==> src/rtl/gpr_wb_arb.sv <==
// Register-file write-port arbiter: pipeline W-stage writes win, multi-cycle results queue in a FIFO and drain into idle cycles.
// Optional starvation guard (stall_req generation) enabled by defining WB_STARVE_GUARD_EN.
module gpr_wb_arb #(
    parameter int DEPTH        = 4,
    parameter int STARVE_LIMIT = 8
) (
    input  logic        clk,
    input  logic        reset,
    input  logic        p_we,
    input  logic [4:0]  p_a,
    input  logic [31:0] p_wd,
    input  logic        m_valid,
    output logic        m_ready,
    input  logic [4:0]  m_a,
    input  logic [31:0] m_wd,
    output logic        we,
    output logic [4:0]  a3,
    output logic [31:0] wd,
    output logic        empty,
    output logic        stall_req
);

    localparam int PTR_W = $clog2(DEPTH);
    localparam int CNT_W = $clog2(DEPTH + 1);
    localparam logic [CNT_W-1:0] DEPTH_C = CNT_W'(DEPTH);

    if (DEPTH < 2 || DEPTH > 16 || (DEPTH & (DEPTH - 1)) != 0) begin : g_bad_depth
        $error("gpr_wb_arb: DEPTH must be a power of two in 2..16");
    end
    if (STARVE_LIMIT < 1 || STARVE_LIMIT > 15) begin : g_bad_limit
        $error("gpr_wb_arb: STARVE_LIMIT must fit the 4-bit starvation counter");
    end

    logic [4:0]       a_mem  [DEPTH];
    logic [31:0]      wd_mem [DEPTH];
    logic [DEPTH-1:0] live_reg, live_next;
    logic [PTR_W-1:0] wr_ptr_reg, rd_ptr_reg;
    logic [CNT_W-1:0] count_reg;

    logic p_eff;
    logic accept;
    logic push;
    logic pop;
    logic head_live;

    assign p_eff   = p_we && (p_a != 5'd0);
    assign m_ready = (count_reg < DEPTH_C) && !reset;
    assign accept  = m_valid && m_ready;
    // Accepted results aimed at r0, or overtaken in the same cycle by a pipeline write, are dropped.
    assign push    = accept && (m_a != 5'd0) && !(p_eff && (m_a == p_a));
    assign pop     = !reset && !p_eff && (count_reg != '0);
    assign head_live = live_reg[rd_ptr_reg];
    assign empty   = (count_reg == '0);

    always_comb begin
        we = 1'b0;
        a3 = 5'd0;
        wd = 32'd0;
        if (!reset) begin
            if (p_eff) begin
                we = 1'b1;
                a3 = p_a;
                wd = p_wd;
            end else if (pop && head_live) begin
                we = 1'b1;
                a3 = a_mem[rd_ptr_reg];
                wd = wd_mem[rd_ptr_reg];
            end
        end
    end

    // A pipeline write squashes every older buffered write to the same register.
    for (genvar gi = 0; gi < DEPTH; gi++) begin : g_entry
        logic is_push_slot;
        logic is_pop_slot;
        logic is_squashed;
        assign is_push_slot = push && (wr_ptr_reg == PTR_W'(gi));
        assign is_pop_slot  = pop && (rd_ptr_reg == PTR_W'(gi));
        assign is_squashed  = p_eff && (a_mem[gi] == p_a);
        assign live_next[gi] = is_push_slot || (live_reg[gi] && !is_pop_slot && !is_squashed);
    end

    always_ff @(posedge clk) begin
        if (push) begin
            a_mem[wr_ptr_reg]  <= m_a;
            wd_mem[wr_ptr_reg] <= m_wd;
        end
    end

    always_ff @(posedge clk) begin
        if (reset) begin
            live_reg   <= '0;
            wr_ptr_reg <= '0;
            rd_ptr_reg <= '0;
            count_reg  <= '0;
        end else begin
            live_reg <= live_next;
            if (push) wr_ptr_reg <= wr_ptr_reg + 1'b1;
            if (pop)  rd_ptr_reg <= rd_ptr_reg + 1'b1;
            if (push && !pop)      count_reg <= count_reg + 1'b1;
            else if (pop && !push) count_reg <= count_reg - 1'b1;
        end
    end

`ifdef WB_STARVE_GUARD_EN
    localparam logic [3:0] LIMIT_C = 4'(STARVE_LIMIT);

    logic [3:0] starve_cnt_reg, starve_cnt_next;
    logic       stall_reg, stall_next;

    always_comb begin
        starve_cnt_next = starve_cnt_reg;
        if (pop)
            starve_cnt_next = 4'd0;
        else if ((count_reg != '0) && p_eff && (starve_cnt_reg != 4'hF))
            starve_cnt_next = starve_cnt_reg + 4'd1;
        // Stall holds until the queue actually drains an entry, even if the pipeline ignores it.
        stall_next = pop ? 1'b0 : (stall_reg || (starve_cnt_next >= LIMIT_C));
    end

    always_ff @(posedge clk) begin
        if (reset) begin
            starve_cnt_reg <= 4'd0;
            stall_reg      <= 1'b0;
        end else begin
            starve_cnt_reg <= starve_cnt_next;
            stall_reg      <= stall_next;
        end
    end

    assign stall_req = stall_reg;
`else
    assign stall_req = 1'b0;
`endif

endmodule

==> config.mk <==
export PLATFORM = ihp-sg13g2
export DESIGN_NAME = gpr_wb_arb
export DESIGN_NICKNAME = d
export VERILOG_FILES = /design/src/rtl/gpr_wb_arb.sv
export SDC_FILE = /design/constraint.sdc
export NUM_CORES = 1
export LEC_CHECK = 0
export ABC_AREA = 1
export BUFFER_PORTS_ARGS = -buffer_cell sg13g2_buf_2
export CELL_PAD_IN_SITES_DETAIL_PLACEMENT = 1
export CELL_PAD_IN_SITES_GLOBAL_PLACEMENT = 1
export CORE_ASPECT_RATIO = 0.7
export CORE_MARGIN = 17
export CORE_UTILIZATION = 44
export CTS_CLUSTER_DIAMETER = 30
export CTS_CLUSTER_SIZE = 4
export DETAILED_ROUTE_END_ITERATION = 8
export PLACE_DENSITY_LB_ADDON = 0.1
export SYNTH_ARGS = -nofsm -noshare
export SYNTH_HDL_FRONTEND = slang
export SYNTH_SLANG_ARGS = --single-unit
==> constraint.sdc <==
create_clock -name clk -period 2.8 [get_ports clk]
set_input_delay 0.42 -clock clk [delete_from_list [all_inputs] [get_ports clk]]
set_output_delay 0.42 -clock clk [all_outputs]
set_load 0.01 [all_outputs]
==> metrics.txt, run 1 <==
run status=complete, but fails checks; failing checks=fanout limit; max-slew violation count=0; horizontal extent of the die=260 um; weighted congestion at the end of routability-driven global placement=roughly 0.51; YS warnings=1; Worst Setup Start Kind=register; starting utilization of the core area=0.450; area of the placeable core=35,000 um^2; clock root buffer=sg13g2_buf_8; netlist area before placement=15,700 um^2; Clock transition at path regs=0.03 ns; number of hold-slack violations in the final timing report=0; Critical Path End Type=primary output; sequential fraction of the synthesis area=0.502; via count of the first global-routing pass=8,194; final worst clock skew=0.00539 ns; number of standard-cell rows in the floorplan=41; Primary FF master, synth=sg13g2_dfrbpq_1; data arrival time of the critical path=1.90 ns; highest fanout seen on the critical path=8; Taps Inserted=0; worst hold-check path type=reg -> reg; fraction of final layout cells sized beyond drive strength 1=0.133; routed wire length=between 30,000 and 40,000 um; Inserted Diodes=0; cell count after synthesis=1,028; placed wire-length estimate after detailed placement=25,900 um; Least-Margin Pin Slew=0.300 ns; clock buffer count from CTS=49; DIE HEIGHT=192 um; Final setup viols=0; Synth top area share=0.502; number of storage elements in the synthesis netlist=161; area growth from synthesis to layout=21.7%; hold path cells=2; library cell with the largest summed area after synthesis=sg13g2_dfrbpq_1; global-route wire length before repair=52,800 um; most frequent cells after synthesis=sg13g2_nand2_1, sg13g2_o21ai_1, sg13g2_dfrbpq_1, sg13g2_inv_1, sg13g2_a21oi_1; library cells used by synthesis=28; violation count after the first detailed-routing iteration=270; Final ANT Viol Nets=0; RSZ-0062 raised after global routing=no; latest clock arrival within the worst-skew pair=~0.37 ns; worst reg-to-reg path cell count=9; CTS tree=done; Mean Syn Cell Area=~15 um^2; most common cell in the netlist=sg13g2_nand2_1; flip-flop count of the largest register after layout=128; number of standard cells in the layout, taps in and fillers out=1,378; class of the most critical setup path=reg -> out; Hold Buf Count CTS=0; # DRC=0; leakage dissipation=0.962 uW; average wire per standard cell=approximately 24 um; count of nets after finishing=1,457; share of the clock period used by the worst path=0.828; worst-case headroom to the max-slew limit=0.880; area of the die=between 40,000 and 50,000 um^2; maximum clock rate=432 MHz; Vias per Instance=5.38; total negative setup slack=0 ns; I/O pin cnt=119; H-tree levels=5; Inst Count DP=1,328; IO Port Bufs=117; all-layer global routing usage=0.0887; power density over the cells=about 370 nW/um^2; max-cap check violation count=0; synth top area cells=sg13g2_dfrbpq_1, sg13g2_o21ai_1, sg13g2_nand2_1; Period minus WS final=2.32 ns; antenna violations before repair=0; drt pass-1 iters=5; Max IR drop VDD=0.00750 V; Post-CTS Setup Repair Bufs=0; power consumption=7070 uW; via count=7,417; deepest clock path buffer count=3; number of max-fanout violations in the final report=1; pin count of the biggest net entering global routing=17; global route total overflow=0; Data required, critical path=between 2 and 2.5 ns; CTS resizes=0; clock sink count=approximately 160
## layout by cell type (no fill, tap or decap), types with 50 or more instances in the layout
cell type          n
sg13g2_nand2_1   197
sg13g2_o21ai_1   189
sg13g2_dfrbpq_1  161
sg13g2_tiehi     161
sg13g2_buf_2     118
sg13g2_buf_1     101
sg13g2_inv_1      86
sg13g2_a21oi_1    84
sg13g2_nand2b_1   76
sg13g2_nand3_1    50
## final timing paths
path,from,end,slack (ns)
max reg2reg,count_reg[2],wd_mem[0][29],1.21
min reg2reg,wd_mem[3][10],wd_mem[3][10],0.29
max,register,wd[0],0.48
min,wd_mem[3][10],wd_mem[3][10],0.29
## worst max-delay path, stage by stage, from the launching register on
cell and delay, ns:
sg13g2_dfrbpq_1 0.19, sg13g2_buf_1 0.21, sg13g2_buf_1 0.24, sg13g2_buf_1 0.20, sg13g2_buf_1 0.20, sg13g2_a21oi_1 0.13
sg13g2_o21ai_1 0.06, sg13g2_a21o_1 0.14, sg13g2_a21oi_1 0.06, sg13g2_buf_2 0.10
## report_power, final
group          internal [uW]  switching (uW)
combinational            318             418
clock                   1690             771
sequential              3710             166
total                   5720            1350
## layout make-up
type | count | area [um^2]
Fill cell | 2428 | 15800
Clock inverter | 1 | 5.44
Inverter | 87 | 481
Sequential cell | 161 | 7890
Clock buffer | 49 | 1500
Tie cell | 162 | 1180
Timing Repair Buffer | 220 | 1820
Multi-Input combinational cell | 698 | 6270
## cell families (layout without fill, tap and decap cells)
group / after synthesis / count (layout) / share of synthesized area
compound gates: 312 / 312 / 0.189
xor+xnor: 25 / 25 / 0.0231
buf+inv: 167 / 357 / 0.0992
flops: 161 / 161 / 0.502
other cells: 2 / 162 / 0.000923
simple gates: 361 / 361 / 0.186
## stage by stage
stage	cell area, um^2	utilization	worst slack [ns]	hold slack [ns]
after floorplan	16900	-	1.03	0.264
final	19100	0.547	0.483	0.286
after CTS	19100	0.547	0.440	0.263
after global placement	17600	0.504	0.634	0.274
after global routing	19100	0.547	0.295	0.274
after detailed placement	17600	0.504	0.566	0.279
## layer usage
layer / vias to the layer above / share of wire / wire length [um] / global-route usage
Metal1: 4040 / - / - / -
Metal2: 3342 / 0.53 / 17500 / 0.207
Metal3: 35 / 0.47 / 15600 / 0.154
Metal4: 0 / 0.0042 / 139 / 0
Metal5: - / 0 / 0 / 0
(Power assumes the default switching activity.)
==> inputs of run 2 (changes only) <==
--- a/config.mk
+++ b/config.mk
@@ -11,7 +11,7 @@
 export CELL_PAD_IN_SITES_GLOBAL_PLACEMENT = 1
 export CORE_ASPECT_RATIO = 0.7
 export CORE_MARGIN = 17
-export CORE_UTILIZATION = 44
+export CORE_UTILIZATION = 42
 export CTS_CLUSTER_DIAMETER = 30
 export CTS_CLUSTER_SIZE = 4
 export DETAILED_ROUTE_END_ITERATION = 8
==> constraint.sdc (replaced) <==
create_clock -name clk -period 2 [get_ports clk]
set_input_delay 0.3 -clock clk [delete_from_list [all_inputs] [get_ports clk]]
set_output_delay 0.3 -clock clk [all_outputs]
set_load 0.01 [all_outputs]
==> run 2 against run 1 <==
Compared with the run above: the run still ends with fanout limit unresolved; combinational power up 43%; worst hold slack got worse by 0.12 ns; critical path depth is 1 lower; utilization decreased by 1.8 points; setup slack worse by 0.35 ns; flip-flop and latch count is the same.
==> metrics.txt, run 2 (same netlist as run 1, synthesis figures left out) <==
Vias per Instance=5.33; flip-flop count of the largest register after layout=128; deepest clock path buffer count=3; number of hold-slack violations in the final timing report=0; gate family responsible for the most delay along the worst path=buffers and inverters; Worst Setup Start Kind=register; critical path cell sequence=buf_1, buf_1, buf_1, a21oi_1, o21ai_1, a21o_1, a21oi_1, buf_2; area of the die=52,000 um^2; weighted congestion at the end of routability-driven global placement=0.500; Critical R2R Launch=count_reg[2]; most frequent cells in the layout=sg13g2_nand2_1, sg13g2_o21ai_1, sg13g2_tiehi; leakage dissipation=1.05 uW; most common library cell in the layout ignoring fill and taps=sg13g2_nand2_1; average wire per standard cell=24.2 um; drt pass-1 iters=4; power density over the cells=513 nW/um^2; power consumption=9950 uW; I/O pin cnt=roughly 120; H-tree levels=5; number of buffer and inverter instances along the worst setup path=4; placed wire-length estimate after detailed placement=roughly 26,000 um; routed wire length=33,700 um; max-cap check violation count=0; final hold slack=about 0.17 ns; clock root buffer=sg13g2_buf_8; highest fanout seen on the critical path=8; start point of the worst min-delay path=m_wd[22]; Max IR drop VDD=0.00546 V; number of max-fanout violations in the final report=1; Taps Inserted=0; CTS tree=done; CP peak stage delay=between 0.2 and 0.3 ns; starting utilization of the core area=0.429; worst hold-check path type=in -> reg; violation count after the first detailed-routing iteration=253; Least-Margin Pin Slew=roughly 0.25 ns; RSZ-0062 raised after global routing=yes; via count of the first global-routing pass=8,188; worst reg-to-reg path cell count=9; data arrival time of the critical path=1.57 ns; failing checks=fanout limit; area of the placeable core=between 30,000 and 40,000 um^2; clock sink count=between 150 and 200; via count=7,422; Data required, critical path=1.70 ns; global route total overflow=0; class of the most critical setup path=reg -> out; Clock transition at path regs=0.03 ns; register-to-register path setup slack=0.62 ns; fraction of final layout cells sized beyond drive strength 1=0.152; Period minus WS final=~1.9 ns; share of the clock period used by the worst path=0.934; clock buffer count from CTS=49; DIE HEIGHT=196 um; maximum clock rate=535 MHz; terminus of the critical flop-to-flop path=wd_mem[3][6]; number of standard-cell rows in the floorplan=42; Inserted Diodes=0; count of nets after finishing=1,471; Final setup viols=0; antenna violations before repair=0; IO Port Bufs=between 100 and 150; Final ANT Viol Nets=0; area growth from synthesis to layout=23.3%; end of the worst hold path=wd_mem[3][22]; hold path cells=3; all-layer global routing usage=0.0851; max-slew violation count=0; # DRC=0; global-route wire length before repair=52,900 um; cell type of the slowest stage on the worst timing path=sg13g2_dfrbpq_2; latest clock arrival within the worst-skew pair=approximately 0.37 ns; pin count of the biggest net entering global routing=17; Critical Path End Type=primary output; worst-case headroom to the max-slew limit=0.899; final worst clock skew=0.00769 ns; horizontal extent of the die=265 um; most frequent CP cell=sg13g2_buf_1; run status=complete, but fails checks
-- run 2: timing repair --
action                     4_1_cts  5_1_grt
setup endpoints to repair        7       23
setup buffers                    0        5
pin swaps                        0        2
gates resized for setup          2        8
hold buffers                     0        0
-- run 2: worst max path at each step --
stage            startpoint     end  slack, ns  cells after the start
2_1_floorplan        p_a[1]   a3[0]       0.47                     14
3_3_place_gp         p_a[1]  wd[30]       0.20                     14
3_5_place_dp         p_a[3]  wd[16]       0.13                     10
4_1_cts            register  wd[13]       0.02                      8
5_1_grt        count_reg[2]   wd[9]      -0.01                     10
6_report           register   a3[4]       0.13                      8
-- run 2: metrics by stage --
step                      worst slack (ns)  area [um^2]  utilization  std cells  setup TNS [ns]
after floorplan                      0.472        16900            -       1188               0
after global placement               0.199        17800        0.486       1337               0
after detailed placement             0.129        17800        0.486       1337               0
after CTS                           0.0177        19300        0.527       1387               0
after global routing               -0.0108        19400        0.529       1392         -0.0145
final                                0.131        19400        0.529       1392               0
-- run 2: where the power goes --
group | switching [uW] | internal (uW)
Clock | 1100 | 2370
Combinational | 592 | 460
Sequential | 232 | 5190
Total | 1930 | 8020
-- run 2: final cells by class --
class	instances	area, um^2
Timing Repair Buffer	234	2060
Multi-Input combinational cell	698	6270
Tie cell	162	1180
Inverter	87	481
Clock buffer	49	1500
Clock inverter	1	5.44
Sequential cell	161	7890
Fill cell	2568	17300
-- run 2: metal layers --
metal | vias to the layer above | part of all wire | routed length [um] | track usage
Metal5 | - | 0 | 0 | 0
Metal3 | 50 | 0.46 | 15400 | 0.146
Metal4 | 0 | 0.0061 | 205 | 0
Metal2 | 3326 | 0.54 | 18100 | 0.199
Metal1 | 4046 | - | - | -
-- run 2: worst reg2reg max path, stage delays in order (launching register included) --
cell and delay (ns):
sg13g2_dfrbpq_1 0.19, sg13g2_nor2_2 0.07, sg13g2_nand2_1 0.06, sg13g2_a21oi_2 0.10, sg13g2_nand2_2 0.11, sg13g2_nor2_2 0.12
sg13g2_nand2_2 0.18, sg13g2_buf_2 0.16, sg13g2_buf_1 0.14, sg13g2_o21ai_1 0.11
==> inputs of run 3 (changes only) <==
--- a/config.mk
+++ b/config.mk
@@ -11,7 +11,7 @@
 export CELL_PAD_IN_SITES_GLOBAL_PLACEMENT = 1
 export CORE_ASPECT_RATIO = 0.7
 export CORE_MARGIN = 17
-export CORE_UTILIZATION = 42
+export CORE_UTILIZATION = 44
 export CTS_CLUSTER_DIAMETER = 30
 export CTS_CLUSTER_SIZE = 4
 export DETAILED_ROUTE_END_ITERATION = 8
==> constraint.sdc (replaced) <==
create_clock -name clk -period 2.25 [get_ports clk]
set_input_delay 0.3375 -clock clk [delete_from_list [all_inputs] [get_ports clk]]
set_output_delay 0.3375 -clock clk [all_outputs]
set_load 0.01 [all_outputs]
==> run 3 against run 2 <==
Compared with the run above: the run still ends with fanout limit unresolved; critical endpoint is now a3[1]; sequential power decreased by 11%; register-to-register slack improved by 0.17 ns; die area decreased by 3.9%.
==> metrics.txt, run 3 (same netlist as run 1, synthesis figures left out) <==
clock sink count=161; Period minus WS final=2.11 ns; Least-Margin Pin Slew=0.233 ns; number of max-fanout violations in the final report=1; class of the most critical setup path=reg -> out; Final setup viols=0; deepest clock path buffer count=3; share of the clock period used by the worst path=0.940; most frequent cells in the layout=sg13g2_nand2_1, sg13g2_o21ai_1, sg13g2_dfrbpq_1, sg13g2_tiehi, sg13g2_buf_2; horizontal extent of the die=between 200 and 300 um; start point of the worst min-delay path=m_wd[13]; IO Port Bufs=117; number of buffer and inverter instances along the worst setup path=5; CP peak stage delay=0.21 ns; count of nets after finishing=1,464; Critical Path End Type=primary output; final design utilization=0.550; placed wire-length estimate after detailed placement=26,000 um; starting utilization of the core area=0.450; max-cap check violation count=0; drt pass-1 iters=4; H-tree levels=5; pin count of the biggest net entering global routing=17; CTS tree=done; Taps Inserted=0; run status=complete, but fails checks; area growth from synthesis to layout=22.3%; critical path cell sequence=buf_1, buf_1, buf_1, buf_1, a21oi_1, o21ai_1, a21o_1, a21oi_1, buf_2; end of the worst hold path=wd_mem[2][13]; Hold Buf Count CTS=0; worst hold-check path type=in -> reg; number of standard-cell rows in the floorplan=41; total Metal4 wirelength after detailed routing=around 250 um; total length of routed Metal3 wires=15,400 um; area of the die=50,000 um^2; weighted congestion at the end of routability-driven global placement=0.510; final worst clock skew=0.00643 ns; via count=7,362; number of hold-slack violations in the final timing report=0; all-layer global routing usage=0.0898; DIE HEIGHT=192 um; worst-case headroom to the max-slew limit=0.907; leakage dissipation=around 0.95 uW; antenna violations before repair=0; clock buffer count from CTS=49; failing checks=fanout limit; power density over the cells=458 nW/um^2; data arrival time of the critical path=about 1.8 ns; global route total overflow=0; Final ANT Viol Nets=0; GRT Metal4 Usage=0; total negative setup slack=0 ns; terminus of the critical flop-to-flop path=wd_mem[0][0]; clock root buffer=sg13g2_buf_8; # DRC=0; area of the placeable core=35,000 um^2; gate family responsible for the most delay along the worst path=buffers and inverters; hold path cells=3; highest fanout seen on the critical path=8; Inserted Diodes=0; Max IR drop VDD=around 0.013 V; RSZ-0062 raised after global routing=no; Clock transition at path regs=0.03 ns; worst reg-to-reg path cell count=9; max-slew violation count=0; highest-utilization routing layer at the global route stage=Metal2; Vias per Instance=5.32; flip-flop count of the largest register after layout=approximately 130; routed wire length=33,500 um; global-route wire length before repair=53,300 um; violation count after the first detailed-routing iteration=321; most common library cell in the layout ignoring fill and taps=sg13g2_nand2_1; Data required, critical path=1.91 ns; most frequent CP cell=sg13g2_buf_1; via count of the first global-routing pass=8,225; average wire per standard cell=between 20 and 25 um; Metal3 GRT Util=0.152; stages on the worst setup path=9; latest clock arrival within the worst-skew pair=around 0.37 ns; Metal2 Resource Use GR=0.214; fraction of final layout cells sized beyond drive strength 1=0.141; Worst Setup Start Kind=register; maximum clock rate=473 MHz; Metal2 Routed Length=roughly 18,000 um; cell type of the slowest stage on the worst timing path=sg13g2_dfrbpq_1; Critical R2R Launch=count_reg[2]; register-to-register path setup slack=roughly 0.79 ns; I/O pin cnt=119
run 3: report_power, final:
| part | internal (uW) | switching, uW |
|---|---|---|
| logic | 400 | 527 |
| clock network | 2110 | 954 |
| registers | 4610 | 208 |
| total | 7120 | 1690 |
run 3: final cells by class:
cell class | instances | area (um^2)
clock inverters | 1 | 5.44
repair buffers | 227 | 1920
fillers | 2441 | 15700
flip-flops and latches | 161 | 7890
inverters | 87 | 481
clock buffers | 49 | 1500
tie cells | 162 | 1180
multi-input cells | 698 | 6270
run 3: what timing repair did:
item                                    4_1_cts  5_1_grt
endpoints found under the setup margin        0        3
gates resized for setup                       0        1
setup buffers                                 0        0
run 3: per-stage QoR:
stage	area [um^2]	setup slack (ns)	hold WS, ns	cells	power (uW)
2_1_floorplan	16900	0.647	0.264	1188	5470
3_3_place_gp	17700	0.301	0.275	1335	5730
3_5_place_dp	17700	0.257	0.280	1335	5770
4_1_cts	19200	0.0782	0.182	1385	8850
5_1_grt	19200	0.00375	0.175	1385	9150
6_report	19200	0.135	0.202	1385	8810
run 3: worst max path at each step:
stage	endpoint	slack, ns
2_1_floorplan	a3[0]	0.65
3_3_place_gp	wd[10]	0.30
3_5_place_dp	wd[10]	0.26
4_1_cts	wd[13]	0.08
5_1_grt	a3[1]	0.004
6_report	a3[1]	0.14
run 3: worst reg2reg max path, stage by stage (launching register included):
cell and delay (ns):
sg13g2_dfrbpq_1 0.19, sg13g2_nor2_2 0.07, sg13g2_nand2_1 0.07, sg13g2_a21oi_2 0.10
sg13g2_nand2_2 0.11, sg13g2_inv_1 0.08, sg13g2_nand3_1 0.16, sg13g2_buf_1 0.22
sg13g2_buf_1 0.20, sg13g2_o21ai_1 0.13
run 3: routing by layer:
metal	up-vias	share of wire
Metal1	4037	-
Metal5	-	0
Metal3	52	0.46
Metal4	0	0.0074
Metal2	3273	0.53
